### config.mk
export PLATFORM = ihp-sg13g2
export DESIGN_NAME = uart_hex_fmt_flat
export DESIGN_NICKNAME = d
export VERILOG_FILES = /design/src/rtl/uart_pkg.sv /design/src/rtl/uart_hex_fmt_if.sv /design/src/rtl/sync_fifo.sv /design/src/rtl/uart_hex_fmt.sv /design/src/flat_wrapper.sv
export SDC_FILE = /design/constraint.sdc
export NUM_CORES = 1
export LEC_CHECK = 0
export ABC_AREA = 1
export BUFFER_PORTS_ARGS = -buffer_cell sg13g2_buf_4
export CORE_MARGIN = 20
export CORE_UTILIZATION = 60
export CTS_CLUSTER_SIZE = 4
export DETAILED_ROUTE_END_ITERATION = 6
export PLACE_DENSITY = 0.82
export SKIP_LAST_GASP = 1
export SLEW_MARGIN = 20
export SYNTH_ARGS = -nofsm -noshare
export SYNTH_HDL_FRONTEND = slang
export SYNTH_HIERARCHICAL = 1
export SYNTH_SLANG_ARGS = --single-unit
export TNS_END_PERCENT = 5
### constraint.sdc
create_clock -name clk -period 2.5 [get_ports clk]
set_clock_uncertainty 0.15 [all_clocks]
set_input_delay 0.5 -clock clk [delete_from_list [all_inputs] [get_ports clk]]
set_output_delay 0.5 -clock clk [all_outputs]
set_load 0.01 [all_outputs]
### src/rtl/uart_pkg.sv
// Shared constants, FSM encoding and nibble-to-ASCII helper for the hex
// formatter.
`timescale 1ns/1ps
package uart_pkg;

  localparam logic [7:0] ASCII_CR = 8'h0D;
  localparam logic [7:0] ASCII_LF = 8'h0A;
  localparam logic [7:0] ASCII_0  = 8'h30;
  localparam logic [7:0] ASCII_A  = 8'h41;

  typedef enum logic [1:0] {
    ST_IDLE,
    ST_HEX,
    ST_CR,
    ST_LF
  } fmt_state_e;

  // Uppercase hex digit for one nibble.
  function automatic logic [7:0] hex_ascii(input logic [3:0] nib);
    if (nib < 4'd10) hex_ascii = ASCII_0 + {4'h0, nib};
    else             hex_ascii = ASCII_A + {4'h0, nib} - 8'd10;
  endfunction

endpackage

### src/rtl/uart_hex_fmt_if.sv
// Word input and character output handshake of the hex formatter.
`timescale 1ns/1ps
interface uart_hex_fmt_if;
  logic        in_valid;
  logic        in_ready;
  logic [31:0] in_data;
  logic        tx_req;
  logic [7:0]  tx_data;
  logic        tx_ready;
  logic        busy;

  modport master (
    output in_valid, in_data, tx_ready,
    input  in_ready, tx_req, tx_data, busy
  );

  modport slave (
    input  in_valid, in_data, tx_ready,
    output in_ready, tx_req, tx_data, busy
  );
endinterface

### src/rtl/sync_fifo.sv
// Single-clock FIFO with registered full/empty flags.
`timescale 1ns/1ps
module sync_fifo #(
  parameter int unsigned WIDTH = 32,
  parameter int unsigned DEPTH = 4
) (
  input  logic             clk,
  input  logic             rst,
  input  logic             push_i,
  input  logic             pop_i,
  input  logic [WIDTH-1:0] din_i,
  output logic [WIDTH-1:0] dout_o,
  output logic             full_o,
  output logic             empty_o
);
  localparam int unsigned AW = $clog2(DEPTH);
  localparam int unsigned CW = AW + 1;

  logic [WIDTH-1:0] mem_q [DEPTH];
  logic [AW-1:0]    wptr_q, rptr_q;
  logic [CW-1:0]    cnt_q, cnt_d;
  logic             full_q, empty_q;
  logic             do_push, do_pop;

  assign do_push = push_i && !full_q;
  assign do_pop  = pop_i && !empty_q;

  // Occupancy after this cycle's push/pop; both together leave it unchanged.
  always_comb begin
    cnt_d = cnt_q;
    case ({do_push, do_pop})
      2'b10:   cnt_d = cnt_q + 1'b1;
      2'b01:   cnt_d = cnt_q - 1'b1;
      default: cnt_d = cnt_q;
    endcase
  end

  // Pointers wrap naturally because DEPTH is a power of two. full resets to 1
  // so the write side stays closed until the first edge after reset.
  always_ff @(posedge clk or posedge rst) begin
    if (rst) begin
      wptr_q  <= '0;
      rptr_q  <= '0;
      cnt_q   <= '0;
      full_q  <= 1'b1;
      empty_q <= 1'b1;
    end else begin
      if (do_push) wptr_q <= wptr_q + 1'b1;
      if (do_pop)  rptr_q <= rptr_q + 1'b1;
      cnt_q   <= cnt_d;
      full_q  <= (cnt_d == CW'(DEPTH));
      empty_q <= (cnt_d == '0);
    end
  end

  // Storage array, no reset needed.
  always_ff @(posedge clk) begin
    if (do_push) mem_q[wptr_q] <= din_i;
  end

  assign dout_o  = mem_q[rptr_q];
  assign full_o  = full_q;
  assign empty_o = empty_q;
endmodule

### src/rtl/uart_hex_fmt.sv
// Prints buffered 32-bit words as 8 uppercase hex characters (optionally
// followed by CR LF) through a request/acknowledge character port.
`timescale 1ns/1ps
module uart_hex_fmt
  import uart_pkg::*;
#(
  parameter int unsigned FIFO_DEPTH  = 4,
  parameter bit          APPEND_CRLF = 1'b1
) (
  input logic           clk,
  input logic           reset,
  uart_hex_fmt_if.slave bus
);
  fmt_state_e  state_q, state_d;
  logic [2:0]  idx_q, idx_d;
  logic [31:0] word_q, word_d;
  logic        req_q, req_d;
  logic [7:0]  data_q, data_d;
  logic [7:0]  chr_d;
  logic [3:0]  nib_d;
  logic        take;
  logic        pop;
  logic        in_ready;
  logic [31:0] fifo_dout;
  logic        fifo_full, fifo_empty;

  assign in_ready = !fifo_full;

  sync_fifo #(
    .WIDTH(32),
    .DEPTH(FIFO_DEPTH)
  ) u_fifo (
    .clk    (clk),
    .rst    (reset),
    .push_i (bus.in_valid && in_ready),
    .pop_i  (pop),
    .din_i  (bus.in_data),
    .dout_o (fifo_dout),
    .full_o (fifo_full),
    .empty_o(fifo_empty)
  );

  // An acknowledge only counts while a character is actually being offered.
  assign take = bus.tx_ready && req_q;

  // Next state: load a word from the FIFO, then step through its characters.
  always_comb begin
    state_d = state_q;
    idx_d   = idx_q;
    word_d  = word_q;
    pop     = 1'b0;
    case (state_q)
      ST_IDLE: begin
        if (!fifo_empty) begin
          pop     = 1'b1;
          word_d  = fifo_dout;
          idx_d   = '0;
          state_d = ST_HEX;
        end
      end
      ST_HEX: begin
        if (take) begin
          if (idx_q != 3'd7) idx_d = idx_q + 3'd1;
          else               state_d = APPEND_CRLF ? ST_CR : ST_IDLE;
        end
      end
      ST_CR:   if (take) state_d = ST_LF;
      ST_LF:   if (take) state_d = ST_IDLE;
      default: state_d = ST_IDLE;
    endcase
  end

  // Nibble (7 - idx) is the MSB-first digit; ~idx equals 7 - idx on 3 bits.
  assign nib_d = word_q[{~idx_d, 2'b00} +: 4];

  // Registered character: held back one cycle after the pop, then it tracks
  // the next state so a new character appears on the edge the old one is taken.
  always_comb begin
    req_d = (state_q != ST_IDLE) && (state_d != ST_IDLE);
    case (state_d)
      ST_HEX:  chr_d = hex_ascii(nib_d);
      ST_CR:   chr_d = ASCII_CR;
      ST_LF:   chr_d = ASCII_LF;
      default: chr_d = data_q;
    endcase
    data_d = req_d ? chr_d : data_q;
  end

  // State and output registers.
  always_ff @(posedge clk or posedge reset) begin
    if (reset) begin
      state_q <= ST_IDLE;
      idx_q   <= '0;
      word_q  <= '0;
      req_q   <= 1'b0;
      data_q  <= '0;
    end else begin
      state_q <= state_d;
      idx_q   <= idx_d;
      word_q  <= word_d;
      req_q   <= req_d;
      data_q  <= data_d;
    end
  end

  assign bus.in_ready = in_ready;
  assign bus.tx_req   = req_q;
  assign bus.tx_data  = data_q;
  assign bus.busy     = !fifo_empty || (state_q != ST_IDLE);
endmodule

### src/flat_wrapper.sv
// flat-port wrapper written by rule: the top's interface ports become plain ports
module uart_hex_fmt_flat import uart_pkg::*;
#(
  parameter int unsigned FIFO_DEPTH  = 4,
  parameter bit          APPEND_CRLF = 1'b1
)
  (clk, reset, bus_in_valid, bus_in_data, bus_tx_ready, bus_in_ready, bus_tx_req, bus_tx_data, bus_busy);
  uart_hex_fmt_if bus_i ();
  input logic clk;
  input logic reset;
  input wire logic [$bits(bus_i.in_valid)-1:0] bus_in_valid;
  input wire logic [$bits(bus_i.in_data)-1:0] bus_in_data;
  input wire logic [$bits(bus_i.tx_ready)-1:0] bus_tx_ready;
  output wire logic [$bits(bus_i.in_ready)-1:0] bus_in_ready;
  output wire logic [$bits(bus_i.tx_req)-1:0] bus_tx_req;
  output wire logic [$bits(bus_i.tx_data)-1:0] bus_tx_data;
  output wire logic [$bits(bus_i.busy)-1:0] bus_busy;
  assign bus_i.in_valid = bus_in_valid;
  assign bus_i.in_data = bus_in_data;
  assign bus_i.tx_ready = bus_tx_ready;
  assign bus_in_ready = bus_i.in_ready;
  assign bus_tx_req = bus_i.tx_req;
  assign bus_tx_data = bus_i.tx_data;
  assign bus_busy = bus_i.busy;
  uart_hex_fmt #(.FIFO_DEPTH(FIFO_DEPTH), .APPEND_CRLF(APPEND_CRLF)) u_core (.clk(clk), .reset(reset), .bus(bus_i));
endmodule
### Word-level counts from Yosys, hierarchy flattened

Memories as Yosys holds them, arrays and structs flattened. A register that Yosys moved wholly into a read port is not among the register bits.
Index checks and enable logic that the tools add are counted.

| word-level totals | value |
|---|---|
| flip-flop bits (word level) | 23 |
| memory bits (writable) | 128 |
| input port bits | 36 |
| output and inout port bits | 11 |
| word-level logic and storage cells | 64 |
| memories kept | 1 |

Memory list:

| name | depth | bits a word | rd ports | clocked after memory_dff | write ports | line | source |
|---|---|---|---|---|---|---|---|
| u_core.u_fifo.mem_q | 4 | 32 | 1 | 1 | 1 | sync_fifo.sv:19 | `logic [WIDTH-1:0] mem_q [DEPTH];` |

| cells by class | value |
|---|---|
| add/subtract/negate cells | 8 |
| $lt $le $gt $ge | 1 |
| equality and inequality tests | 10 |
| shifts and indexed selects | 1 |
| muxes and demuxes | 17 |
| bitwise operators | 2 |
| reduce and logical (&&, ||, !) cells | 15 |

Operator list:

| cell | count |
|---|---|
| 32-bit by 6-bit indexed part select with 4-bit output | 1 |
| 8-bit one-hot mux with 3 select lines | 1 |
| 3-bit one-hot mux with 2 select lines | 2 |
| 2-bit == test (second input constant) | 5 |
| 2-bit two-way mux | 5 |
| 3-bit two-way mux | 3 |
| 7-bit by 4-bit adder with 8-bit output (first input constant) | 1 |
| 8-bit two-way mux | 1 |
| 2-bit one-hot mux with 4 select lines | 1 |
| 8-bit by 4-bit subtractor with 8-bit output (second input constant) | 1 |
| 6-bit by 4-bit adder with 7-bit output (first input constant) | 1 |
| 3-bit by 1-bit adder with 3-bit output (second input constant) | 2 |
| 2-bit by 1-bit == test with 1-bit output (second input constant) | 3 |
| 1-bit logical AND | 5 |
| 2-bit by 1-bit adder with 2-bit output (second input constant) | 2 |
| 4-bit less-than comparator (second input constant) | 1 |
| 1-bit two-way mux | 4 |
| 2-bit AND reduction | 2 |
| 2-bit nonzero test | 2 |
| 3-bit == test (second input constant) | 1 |
| 3-bit zero test | 1 |
| 3-bit inequality test (second input constant) | 1 |
| 3-bit inverter | 1 |
| 3-bit nonzero test | 1 |
| other kinds (5) | 6 |

### Depth between registers and ports, before layout

Gate-level depths: netlist of run 1.

| logic depth | value |
|---|---|
| depth in word-level cells | 10 |
| mapped depth | 18 |
| mapped depth without buffers | 16 |

### Cells and area by module

Netlist of run 1, hierarchy kept.

By module, submodules not included:

| module | times used | cells an instance | area an instance (um2) | seq. area each (um2) |
|---|---|---|---|---|
| sync_fifo | 1 | 680 | 11190.0 | 6711.5 |
| uart_hex_fmt | 1 | 270 | 4124.0 | 2155.5 |

### Least setup slack after synthesis of run 1

OpenSTA, ideal clock, no wires.

| timing | value |
|---|---|
| path type | input to register |
| from | in bus_tx_ready |
| to | reg u_core.data_q[1] (netlist: u_core/bus.tx_data[1]) |
| setup time | 121 ps |
| arrival | 1488 ps |
| data required time | 2229 ps |
| slack | 742 ps |
| stages | 16 |
| buffers on the path | 2 |
| cells stage by stage | nand2_2 -> nor2b_2 -> nand3_1 -> buf_4 -> nand2_2 -> buf_8 -> nand2b_1 -> nand3_1 -> nand3_1 -> nand2_1 -> inv_1 -> nor2_2 -> nand3b_1 -> nand2_1 -> nand2_1 -> a21oi_2 |

| between the ends | value |
|---|---|
| cells in the longest elaborated chain, start to end | 9 |
| elaborated cells between the ends (all ways) | 22 |
| classes of those cells | add/sub (3); order compare (1); eq/ne (3); shift (1); mux (8); bitwise (1); reduce/logical (5) |

Ends and longest elaborated chain:

| item | line | source |
|---|---|---|
| start: declaration | flat_wrapper.sv:13 | `input wire logic [$bits(bus_i.tx_ready)-1:0] bus_tx_ready;` |
| 1-bit logical AND * | uart_hex_fmt.sv:44 | `assign take = bus.tx_ready && req_q;` |
| 3-bit two-way mux | uart_hex_fmt.sv:62 | `if (take) begin` |
| 3-bit one-hot mux with 2 select lines | uart_hex_fmt.sv:52 | `case (state_q)` |
| 3-bit inverter | uart_hex_fmt.sv:74 | `assign nib_d = word_q[{~idx_d, 2'b00} +: 4];` |
| 32-bit by 6-bit indexed part select with 4-bit output | uart_hex_fmt.sv:74 |  |
| 7-bit by 4-bit adder with 8-bit output | uart_pkg.sv:21 | `else hex_ascii = ASCII_A + {4'h0, nib} - 8'd10;` |
| 8-bit by 4-bit subtractor with 8-bit output | uart_pkg.sv:21 |  |
| 8-bit two-way mux | uart_pkg.sv:20 | `if (nib < 4'd10) hex_ascii = ASCII_0 + {4'h0, nib};` |
| 8-bit one-hot mux with 3 select lines | uart_hex_fmt.sv:80 | `case (state_d)` |
| end signal: assignment | uart_hex_fmt.sv:102 | `data_q <= data_d;` |
| end: declaration | uart_hex_fmt.sv:18 | `logic [7:0] data_q, data_d;` |

Mark *: on every way between the ends. The rest lies on a longest branch, timed or not.
A chain may end at the register's enable or synchronous reset.

### Final worst setup path of run 1

| timing | value |
|---|---|
| from | reg u_core.state_q[0] |
| to | reg u_core.data_q[0] (netlist: u_core/bus.tx_data[0]) |

| between the ends | value |
|---|---|
| cells in the longest elaborated chain, start to end | 8 |
| elaborated cells between the ends (all ways) | 27 |
| classes of those cells | add/sub (3); order compare (1); eq/ne (6); shift (1); mux (9); bitwise (1); reduce/logical (6) |

Ends and longest elaborated chain:

| item | line | source |
|---|---|---|
| start: declaration | uart_hex_fmt.sv:14 | `fmt_state_e state_q, state_d;` |
| start signal: assignment | uart_hex_fmt.sv:98 | `state_q <= state_d;` |
| 2-bit by 1-bit == test with 1-bit output / 2-bit zero test (equally long branches) | uart_hex_fmt.sv:52 |  |
| 3-bit one-hot mux with 2 select lines | uart_hex_fmt.sv:52 |  |
| 3-bit inverter | uart_hex_fmt.sv:74 |  |
| 32-bit by 6-bit indexed part select with 4-bit output | uart_hex_fmt.sv:74 |  |
| 7-bit by 4-bit adder with 8-bit output | uart_pkg.sv:21 |  |
| 8-bit by 4-bit subtractor with 8-bit output | uart_pkg.sv:21 |  |
| 8-bit two-way mux | uart_pkg.sv:20 |  |
| 8-bit one-hot mux with 3 select lines | uart_hex_fmt.sv:80 |  |

Several ways; a longest one is shown, not always the timed one.

==> results of run 1 <==
kinds of logic after synthesis:
| group | count (synthesis) | share of synthesized area |
|---|---|---|
| compound gates | 260 | 0.159 |
| other cells | 2 | 0.000948 |
| flops | 181 | 0.579 |
| simple gates | 332 | 0.166 |
| mux | 16 | 0.0190 |
| xor+xnor | 8 | 0.00758 |
| buf+inv | 151 | 0.0685 |
power groups by stage:
stage          clock [mW]  sequential [mW]  combinational (mW)
2_1_floorplan           0             6.12                2.36
3_3_place_gp            0             6.24                3.05
3_5_place_dp            0             6.27                3.18
4_1_cts              2.84             6.25                3.23
5_1_grt              2.97             6.34                3.66
6_report             2.82             6.24                3.25
worst min-delay path, delay by kind of cell (launching register included):
kind	cells	cell delay, ns
and+or+nand+nor	1	0.04
DFF	1	0.18
AOI/OAI and AO/OA	1	0.04
placed cells by master (no fill, tap or decap), types with 16 or more instances in the layout:
cell type / synthesis / layout
a21oi_1: 86 / 86
a22oi_1: 35 / 35
buf_1: 27 / 91
buf_16: 0 / 16
buf_4: 5 / 48
buf_8: 1 / 33
dfrbpq_1: 181 / 181
inv_1: 86 / 97
mux2_1: 16 / 16
nand2_1: 240 / 240
nand3_1: 34 / 34
nor2_1: 29 / 29
o21ai_1: 137 / 137
tiehi: 1 / 128
flip-flops by register name, indices dropped and copies added, names as in the netlist, 2 cells and up:
register,flops
u_core/bus.tx_data,6
u_core/idx_q,3
u_core/u_fifo/wptr_q,2
u_core/u_fifo/mem_q,128
u_core/u_fifo/rptr_q,2
u_core/state_q,2
u_core/word_q,32
u_core/u_fifo/cnt_q,3
layout make-up:
cell class              count  share of cell area
repair buffers            141              0.0739
tie cells                 129              0.0503
multi-input cells         616               0.289
flip-flops and latches    181               0.476
clock inverters            11             0.00322
inverters                  89              0.0265
clock buffers              49              0.0808
metal layers:
metal | share of wire | vias to the layer above
Metal5 | 0.000037 | -
Metal4 | 0.037 | 2
Metal3 | 0.42 | 188
Metal2 | 0.54 | 3054
Metal1 | - | 3664
final timing paths:
path,startpoint,end,slack [ns],cells past startpoint
min in group asynchronous,reset,u_core/u_fifo/cnt_q[1]$_DFF_PP0_,0.28,2
worst min-delay path,u_core/u_fifo/mem_q[0][20]$_DFFE_PP_,u_core/u_fifo/mem_q[0][20]$_DFFE_PP_,0.14,2
worst max register to register,u_core/state_q[0]$_DFF_PP0_,u_core/bus.tx_data[0]$_DFFE_PP0P_,0.71,15
max in group asynchronous,reset,u_core/word_q[18]$_DFFE_PP0P_,1.34,4
worst min register to register,u_core/u_fifo/mem_q[0][20]$_DFFE_PP_,u_core/u_fifo/mem_q[0][20]$_DFFE_PP_,0.14,2
worst max-delay path,u_core/state_q[0]$_DFF_PP0_,u_core/bus.tx_data[0]$_DFFE_PP0P_,0.71,15
through the flow:
step           total power [mW]  cells   util
6_report                   12.3   1216  0.754
5_1_grt                    13.0   1216  0.754
3_3_place_gp               9.29   1156  0.691
4_1_cts                    12.3   1216  0.754
3_5_place_dp               9.45   1156  0.691
2_1_floorplan              8.48   1077      -
==> metrics, run 1 <==
outcome finished, violations left; failing checks max-fanout violations; Slew Limit Headroom 0.855; library cells used by synthesis 28; Comb pwr share 0.264; Metal3 usage 0.142; vias in the first global route 6883; Nets 1243; port bufs 45; Syn Area/Cell 16.1 µm²; Total Routed Length 27.0 mm; Crit path required time 2.59 ns; period utilisation layout 0.715; ANT nets after route 0; Initial DRC Count 366; Seq. cell area 0.00887 mm²; setup TNS 0 ns; count leader, synth nand2_1; die height 200 µm; fin crit period 1.79 ns; first-pass GRT wire length 43.7 mm; Pins Over Slew Limit 0; starting density of the core 0.620; Metal4 wire length 1.01 mm; Synth area leader dfrbpq_1; Cell Rows 41; grt Metal2 use 0.243; Internal Dissipation 8.95 mW; hpwl dp 20.4 mm; peak supply drop 12.4 mV; dpl ws 0.410 ns; setup ws final 0.712 ns; Via Count 6908; TritonCTS clock tree built; Metal3 WL 11.4 mm; Clock Root Buffer buf_8; largest net degree at the start of global routing 17; YS warnings 5; Bufs on Longest Clock Path 3; CP arrival 1.88 ns; Crit Path Category reg -> reg; post-cts gate resize count 0; final count of hold timing violations 0; max-cap violations 0; worst slew pin tran 0.365 ns; Synth top area share 0.579; #FFs+latches synth 181; Primary FF master, synth dfrbpq_1; Critical Path Fanout Max 7; switching pwr 3.36 mW; ant diodes 0; # Taps 0; startpoint types register; Seq pwr share 0.507; min-delay worst type reg -> reg; gr ovfl total 0; worst skew pair latency 0.37 ns; dpl cell area 0.0171 mm²; crit-path most repeated cell nand2_1; pins over their fanout limit 1; layout cell share with drive strength beyond 1 0.0921; Mapped Cells 950; DR DRC count 0; area occupied by multi-input gates 0.00539 mm²; Die W 200 µm; overall routing resource usage 0.0935; clock sink count 181; delay-heaviest family, CP simple AND/OR/NAND/NOR gates; core area 0.0247 mm²; crit-path max cell delay 0.22 ns; Cell Pwr Density 661 mW/mm²; hold_ws 0.137 ns; Die Footprint 0.0399 mm²; Post-CTS Setup Inserts 0; number of buffers created by CTS 49; register area share after synthesis 0.579; clock slew at reported path FFs 0.03 ns; initial antenna violation count 0; Setup Viol. Count Final 0; Synth area leaders dfrbpq_1 58%, nand2_1 11%, o21ai_1 8.1%; Synth Cell Area 0.0153 mm²; Worst path slowest cell dfrbpq_1; H-tree depth 5; Vias/cell 5.68; GR peak layer Metal2; unrepaired setup endpoints after global routing false; Routed Metal2 length 14.7 mm; P_leak 504 nW; GRT Metal4 Usage 0; hold buffer count at cts 0; I/O pins 47; Syn-to-layout area delta 21.6%; DR pass1 iterations 5; Synth top cells by count 240 x nand2_1, 181 x dfrbpq_1, 137 x o21ai_1, 86 x a21oi_1, 86 x inv_1; FMAX 559 MHz; CP endpoint kind register; critical path cell sequence inv_2 > nor2_1 > nand3_1 > nand2_2 > buf_1 > nand2b_1 > nand3_1 > nand3_1 > nand2_1 > nand2_1 > nand2_1 > nand2_1 > nand2_1 > nand2_1 > a22oi_1; Clock Power Share 0.229; Sw Ratio 0.273; Wirelength per Cell 22.2 µm; post-route cell area 0.0186 mm²; WP buf/inv 2; routability cong. 0.489; number of fill cells in the layout 1083
Note: power is estimated with default switching activity, not from simulation.
==> run 2: changes to the inputs <==
==> constraint.sdc (replaced) <==
create_clock -name clk -period 1.75 [get_ports clk]
set_clock_uncertainty 0.15 [all_clocks]
set_input_delay 0.35 -clock clk [delete_from_list [all_inputs] [get_ports clk]]
set_output_delay 0.35 -clock clk [all_outputs]
set_load 0.01 [all_outputs]
==> metrics, run 2 (synthesis gave the netlist of run 1 again) <==
clock slew at reported path FFs 0.03 ns; Die W 200 µm; gr ovfl total 0; startpoint types register; Reg2Reg Capture Point u_core/bus.tx_data[1]$_DFFE_PP0P_; TritonCTS clock tree built; Cell Pwr Density 954 mW/mm²; outcome finished, violations left; failing checks max-fanout violations; Clock Root Buffer buf_8; Slew Limit Headroom 0.905; Syn-to-layout area delta 24.2%; ANT nets after route 0; overall routing resource usage 0.0978; fin crit period 1.68 ns; Via Count 7230; min-delay worst type in -> reg; hold buffer count at cts 0; max-cap violations 0; Initial DRC Count 466; DR DRC count 0; worst skew pair latency 0.38 ns; first-pass GRT wire length 45.5 mm; largest net degree at the start of global routing 17; worst slew pin tran 0.239 ns; die height 200 µm; number of buffers created by CTS 49; P_leak 496 nW; Pwr Total 18.2 mW; Wirelength per Cell 22.9 µm; Cell Rows 41; Bufs on Longest Clock Path 3; port bufs 45; commonest cells after routing, fill and taps aside 235 x nand2_1, 179 x dfrbpq_1, 137 x o21ai_1, 128 x tiehi, 100 x buf_1; DR pass1 iterations 4; Pins Over Slew Limit 0; starting density of the core 0.620; ant diodes 0; WHS Endpoint u_core/u_fifo/mem_q[0][14]$_DFFE_PP_; core area 0.0247 mm²; clock sink count 181; initial antenna violation count 0; dpl ws -0.0751 ns; peak supply drop 12.8 mV; period utilisation layout 0.959; Hold Path Depth 3; vias in the first global route 7030; Die Footprint 0.0399 mm²; Largest register FFs 128; Total Routed Length 28.5 mm; H-tree depth 5; Setup Viol. Count Final 0; most common cell after layout, fill and taps aside nand2_1; worst reg2reg path depth 15; Nets 1274; I/O pins 47; setup ws final 0.0711 ns; Vias/cell 5.80; pins over their fanout limit 1; FMAX 596 MHz; final count of hold timing violations 0; CP arrival 1.78 ns; worst hold path startpoint bus_in_data[14]; Critical Path Fanout Max 7; Biggest register u_core/u_fifo/mem_q; Register-to-Register Setup Slack 0.07 ns; RR Startpoint u_core/bus.tx_req$_DFF_PP0_; CP endpoint kind register; Crit Path Category reg -> reg; Crit path required time 1.85 ns; unrepaired setup endpoints after global routing true; # Taps 0; hpwl dp 21.2 mm; number of fill cells in the layout 1013; routability cong. 0.490; layout cell share with drive strength beyond 1 0.114
-- run 2: worst max-delay path, stage by stage (launching register included) --
cell and delay (ns):
dfrbpq_2 0.19, nand2_2 0.06, nor2b_2 0.07, nand3_1 0.14, nand2_2 0.15, buf_8 0.11
nand2_1 0.05, o21ai_1 0.05, nand2_1 0.10, nand3_1 0.05, nand2_1 0.08, nor2_2 0.08
nand3b_1 0.11, nand2_1 0.06, nand2_2 0.05, a21oi_2 0.05
-- run 2: metrics by stage --
step                      cell area (µm²)  setup TNS (ns)  cells  utilization  hold slack (ns)
after CTS                           18900               0   1245        0.767           0.0354
after global routing                19000          -0.201   1247        0.770           0.0486
after detailed placement            17400          -0.111   1185        0.704            0.131
final                               19000               0   1247        0.770           0.0574
after floorplan                     16200               0   1077            -            0.118
after global placement              17400        -0.00568   1185        0.704            0.128
-- run 2: layer usage --
layer / wire length [µm] / global-route usage / vias up
Metal1: - / - / 3723
Metal2: 15100 / 0.256 / 3226
Metal3: 12100 / 0.148 / 275
Metal4: 1350 / 0 / 6
Metal5: 22 / 0 / -
-- run 2: area by class of cell --
type / instances / area (µm²) / area share
clock buffer: 49 / 1500 / 0.0791
clock inverter: 11 / 59.9 / 0.00315
inverter: 89 / 495 / 0.0260
multi-input combinational: 616 / 5400 / 0.284
sequential: 181 / 8870 / 0.466
tie: 129 / 936 / 0.0492
timing repair buffer: 172 / 1760 / 0.0924
-- run 2: report_power, final --
| group | total [mW] | switching (mW) | internal, mW |
|---|---|---|---|
| combinational | 5.15 | 3.04 | 2.11 |
| sequential | 8.97 | 0.687 | 8.28 |
| clock | 4.04 | 1.31 | 2.73 |
| total | 18.2 | 5.03 | 13.1 |
-- run 2: worst max path at each step --
stage | from | end | slack (ns) | cells after the start
after floorplan | bus_tx_ready | u_core/bus.tx_data[1]$_DFFE_PP0P_ | 0.14 | 16
after detailed placement | bus_tx_ready | u_core/bus.tx_data[1]$_DFFE_PP0P_ | -0.08 | 15
after CTS | u_core/state_q[0]$_DFF_PP0_ | u_core/bus.tx_data[1]$_DFFE_PP0P_ | 0.07 | 14
final | u_core/bus.tx_req$_DFF_PP0_ | u_core/bus.tx_data[1]$_DFFE_PP0P_ | 0.07 | 15
after global routing | u_core/bus.tx_req$_DFF_PP0_ | u_core/bus.tx_data[2]$_DFFE_PP0P_ | -0.06 | 15
after global placement | bus_tx_ready | u_core/bus.tx_data[1]$_DFFE_PP0P_ | -0.006 | 16
-- run 2: repair_timing --
item	in CTS	in global routing
setup endpoints to repair	0	6
setup buffers	0	2
resized for setup	0	15
endpoints found under the hold margin	0	0
==> run 3: changes to the inputs <==
--- a/config.mk
+++ b/config.mk
@@ -5,7 +5,6 @@
 export SDC_FILE = /design/constraint.sdc
 export NUM_CORES = 1
 export LEC_CHECK = 0
-export ABC_AREA = 1
 export BUFFER_PORTS_ARGS = -buffer_cell sg13g2_buf_4
 export CORE_MARGIN = 20
 export CORE_UTILIZATION = 60
==> metrics, run 3 <==
outcome finished, violations left; failing checks max-fanout violations, negative setup slack; count leader, synth dfrbpq_1; Syn Area/Cell 28.6 µm²; Wirelength per Cell 29.0 µm; gr ovfl total 0; Mapped Cells 522; H-tree depth 5; Die W 198 µm; fin crit period 1.76 ns; largest net degree at the start of global routing 17; Synth area leaders dfrbpq_1 59%, mux2_1 22%, mux4_1 9.2%; Register-to-Register Setup Slack -0.009 ns; final core occ 0.749; starting density of the core 0.612; Primary FF master, synth dfrbpq_1; setup TNS -0.00913 ns; Pins Over Slew Limit 0; Clock Power Share 0.215; ANT nets after route 0; I/O pins 47; most common cell after layout, fill and taps aside dfrbpq_1; # Taps 0; Clock Root Buffer buf_8; DR DRC count 0; max-cap violations 0; hold buffer count at cts 0; #FFs+latches synth 181; library cells used by synthesis 35; Pwr Total 18.6 mW; WP buf/inv 1; CP endpoint kind register; routability cong. 0.489; Nets 818; delay-heaviest family, CP multiplexers; Cell Pwr Density 1020 mW/mm²; TritonCTS clock tree built; Worst path slowest cell mux4_1; Biggest register u_core/u_fifo/mem_q; Internal Dissipation 14.6 mW; Synth Cell Area 0.0149 mm²; number of fill cells in the layout 891; ant diodes 0; min-delay worst type in -> reg; period utilisation layout 1.01; Synth top area share 0.594; Sw Ratio 0.214; register area share after synthesis 0.594; CP arrival 1.83 ns; commonest cells after routing, fill and taps aside 179 x dfrbpq_1, 178 x mux2_1, 128 x tiehi, 49 x buf_4; DR pass1 iterations 4; Cell Rows 41; number of buffers created by CTS 49; Hold Path Depth 2; Crit Path Category reg -> reg; crit-path max cell delay 0.22 ns; Critical Path Fanout Max 6; clock slew at reported path FFs 0.03 ns; switching pwr 3.97 mW; WHS Endpoint u_core/u_fifo/mem_q[1][21]$_DFFE_PP_; worst slew pin tran 0.334 ns; Bufs on Longest Clock Path 3; final count of hold timing violations 0; Syn-to-layout area delta 22.4%; critical path cell sequence nor2b_2 > and3_2 > a21o_2 > buf_1 > mux2_1 > mux4_1 > nor2b_2 > mux2_1 > a221oi_1; Via Count 4696; Seq pwr share 0.504; initial antenna violation count 0; Initial DRC Count 186; layout cell share with drive strength beyond 1 0.177; Vias/cell 5.94; YS warnings 5; Synth top cells by count 181 x dfrbpq_1, 178 x mux2_1, 36 x mux4_1, 13 x inv_1, 12 x buf_8; Comb pwr share 0.281; clock sink count 181; Synth area leader dfrbpq_1; unrepaired setup endpoints after global routing true; Setup Viol. Count Final 1; die height 198 µm; vias in the first global route 5337; startpoint types register; worst hold path startpoint bus_in_data[21]; port bufs 45; Reg2Reg Capture Point u_core/bus.tx_data[1]$_DFFE_PP0P_; Die Footprint 0.0391 mm²; Crit path required time 1.82 ns; Total Routed Length 22.9 mm; FMAX 568 MHz; setup ws final -0.00913 ns; RR Startpoint u_core/state_q[0]$_DFF_PP0_; first-pass GRT wire length 36.6 mm; worst reg2reg path depth 9; core area 0.0244 mm²; P_leak 549 nW; hpwl dp 17.0 mm; overall routing resource usage 0.0810; pins over their fanout limit 1; worst skew pair latency 0.37 ns; Slew Limit Headroom 0.867; Largest register FFs 128; peak supply drop 15.0 mV
==> run 3: area by class of cell <==
class,instances,area [µm²],share of cell area
tie cells,129,936,0.0512
clock buffers,49,1500,0.0823
inverters,13,72.6,0.00397
flip-flops and latches,181,8870,0.485
repair buffers,116,1410,0.0771
multi-input cells,292,5430,0.297
clock inverters,11,59.9,0.00328
==> run 3: power by group through the flow <==
stage	Clock, mW	Combinational [mW]	Sequential (mW)
final	4.01	5.22	9.37
after global routing	4.23	5.61	9.53
after CTS	4.05	5.26	9.39
after detailed placement	0	5.14	9.42
after global placement	0	5.01	9.32
after floorplan	0	4.28	9.02
==> run 3: how the worst max path moves through the flow <==
| stage | startpoint | endpoint | slack (ns) | cells past startpoint |
|---|---|---|---|---|
| floorplan | bus_tx_ready | u_core/bus.tx_data[1]$_DFFE_PP0P_ | -0.15 | 10 |
| global placement | bus_tx_ready | u_core/bus.tx_data[5]$_DFFE_PP0P_ | -0.18 | 11 |
| detailed placement | bus_tx_ready | u_core/bus.tx_data[0]$_DFFE_PP0P_ | -0.22 | 10 |
| CTS | u_core/state_q[0]$_DFF_PP0_ | u_core/bus.tx_data[5]$_DFFE_PP0P_ | -0.006 | 10 |
| global route | u_core/state_q[0]$_DFF_PP0_ | u_core/bus.tx_data[1]$_DFFE_PP0P_ | -0.11 | 10 |
| finish | u_core/state_q[0]$_DFF_PP0_ | u_core/bus.tx_data[1]$_DFFE_PP0P_ | -0.009 | 9 |
==> run 3: worst register-to-register path, stage delays in order (launching register included) <==
cell	delay, ns
dfrbpq_2	0.19
nor2b_2	0.12
and3_2	0.15
a21o_2	0.16
buf_1	0.10
mux2_1	0.16
mux4_1	0.22
nor2b_2	0.07
mux2_1	0.17
a221oi_1	0.12
==> run 3: what timing repair did <==
| action | 4_1_cts | 5_1_grt |
|---|---|---|
| gates resized for setup | 7 | 0 |
| setup buffers | 4 | 0 |
| pin swaps | 4 | 1 |
| setup endpoints to repair | 14 | 13 |
==> run 3: through the flow <==
step	hold WS, ns	instance area [µm²]	worst slack, ns	instances
after detailed placement	0.143	16700	-0.225	727
after CTS	0.0125	18300	-0.00622	791
after global routing	0.00862	18300	-0.115	791
after global placement	0.128	16700	-0.177	727
final	0.0323	18300	-0.00913	791
after floorplan	0.138	15900	-0.152	649
==> run 3: logic make-up (layout without fill, tap and decap cells) <==
group                     Yosys count  in the layout  synth area share
xor gates and xnor gates            9              9           0.00875
muxes                             214            214             0.308
other                               2            129          0.000972
DFF                               181            181             0.594
and+or+nand+nor                    48             48            0.0310
AOI/OAI and AO/OA                  21             21            0.0152
buffers and inverters              47            189            0.0420
==> run 3: metal layers <==
layer / GRT usage / wire, µm / up-vias
Metal3: 0.127 / 9860 / 42
Metal5: 0 / 0 / -
Metal2: 0.205 / 12800 / 2159
Metal4: 0 / 255 / 0
Metal1: - / - / 2495
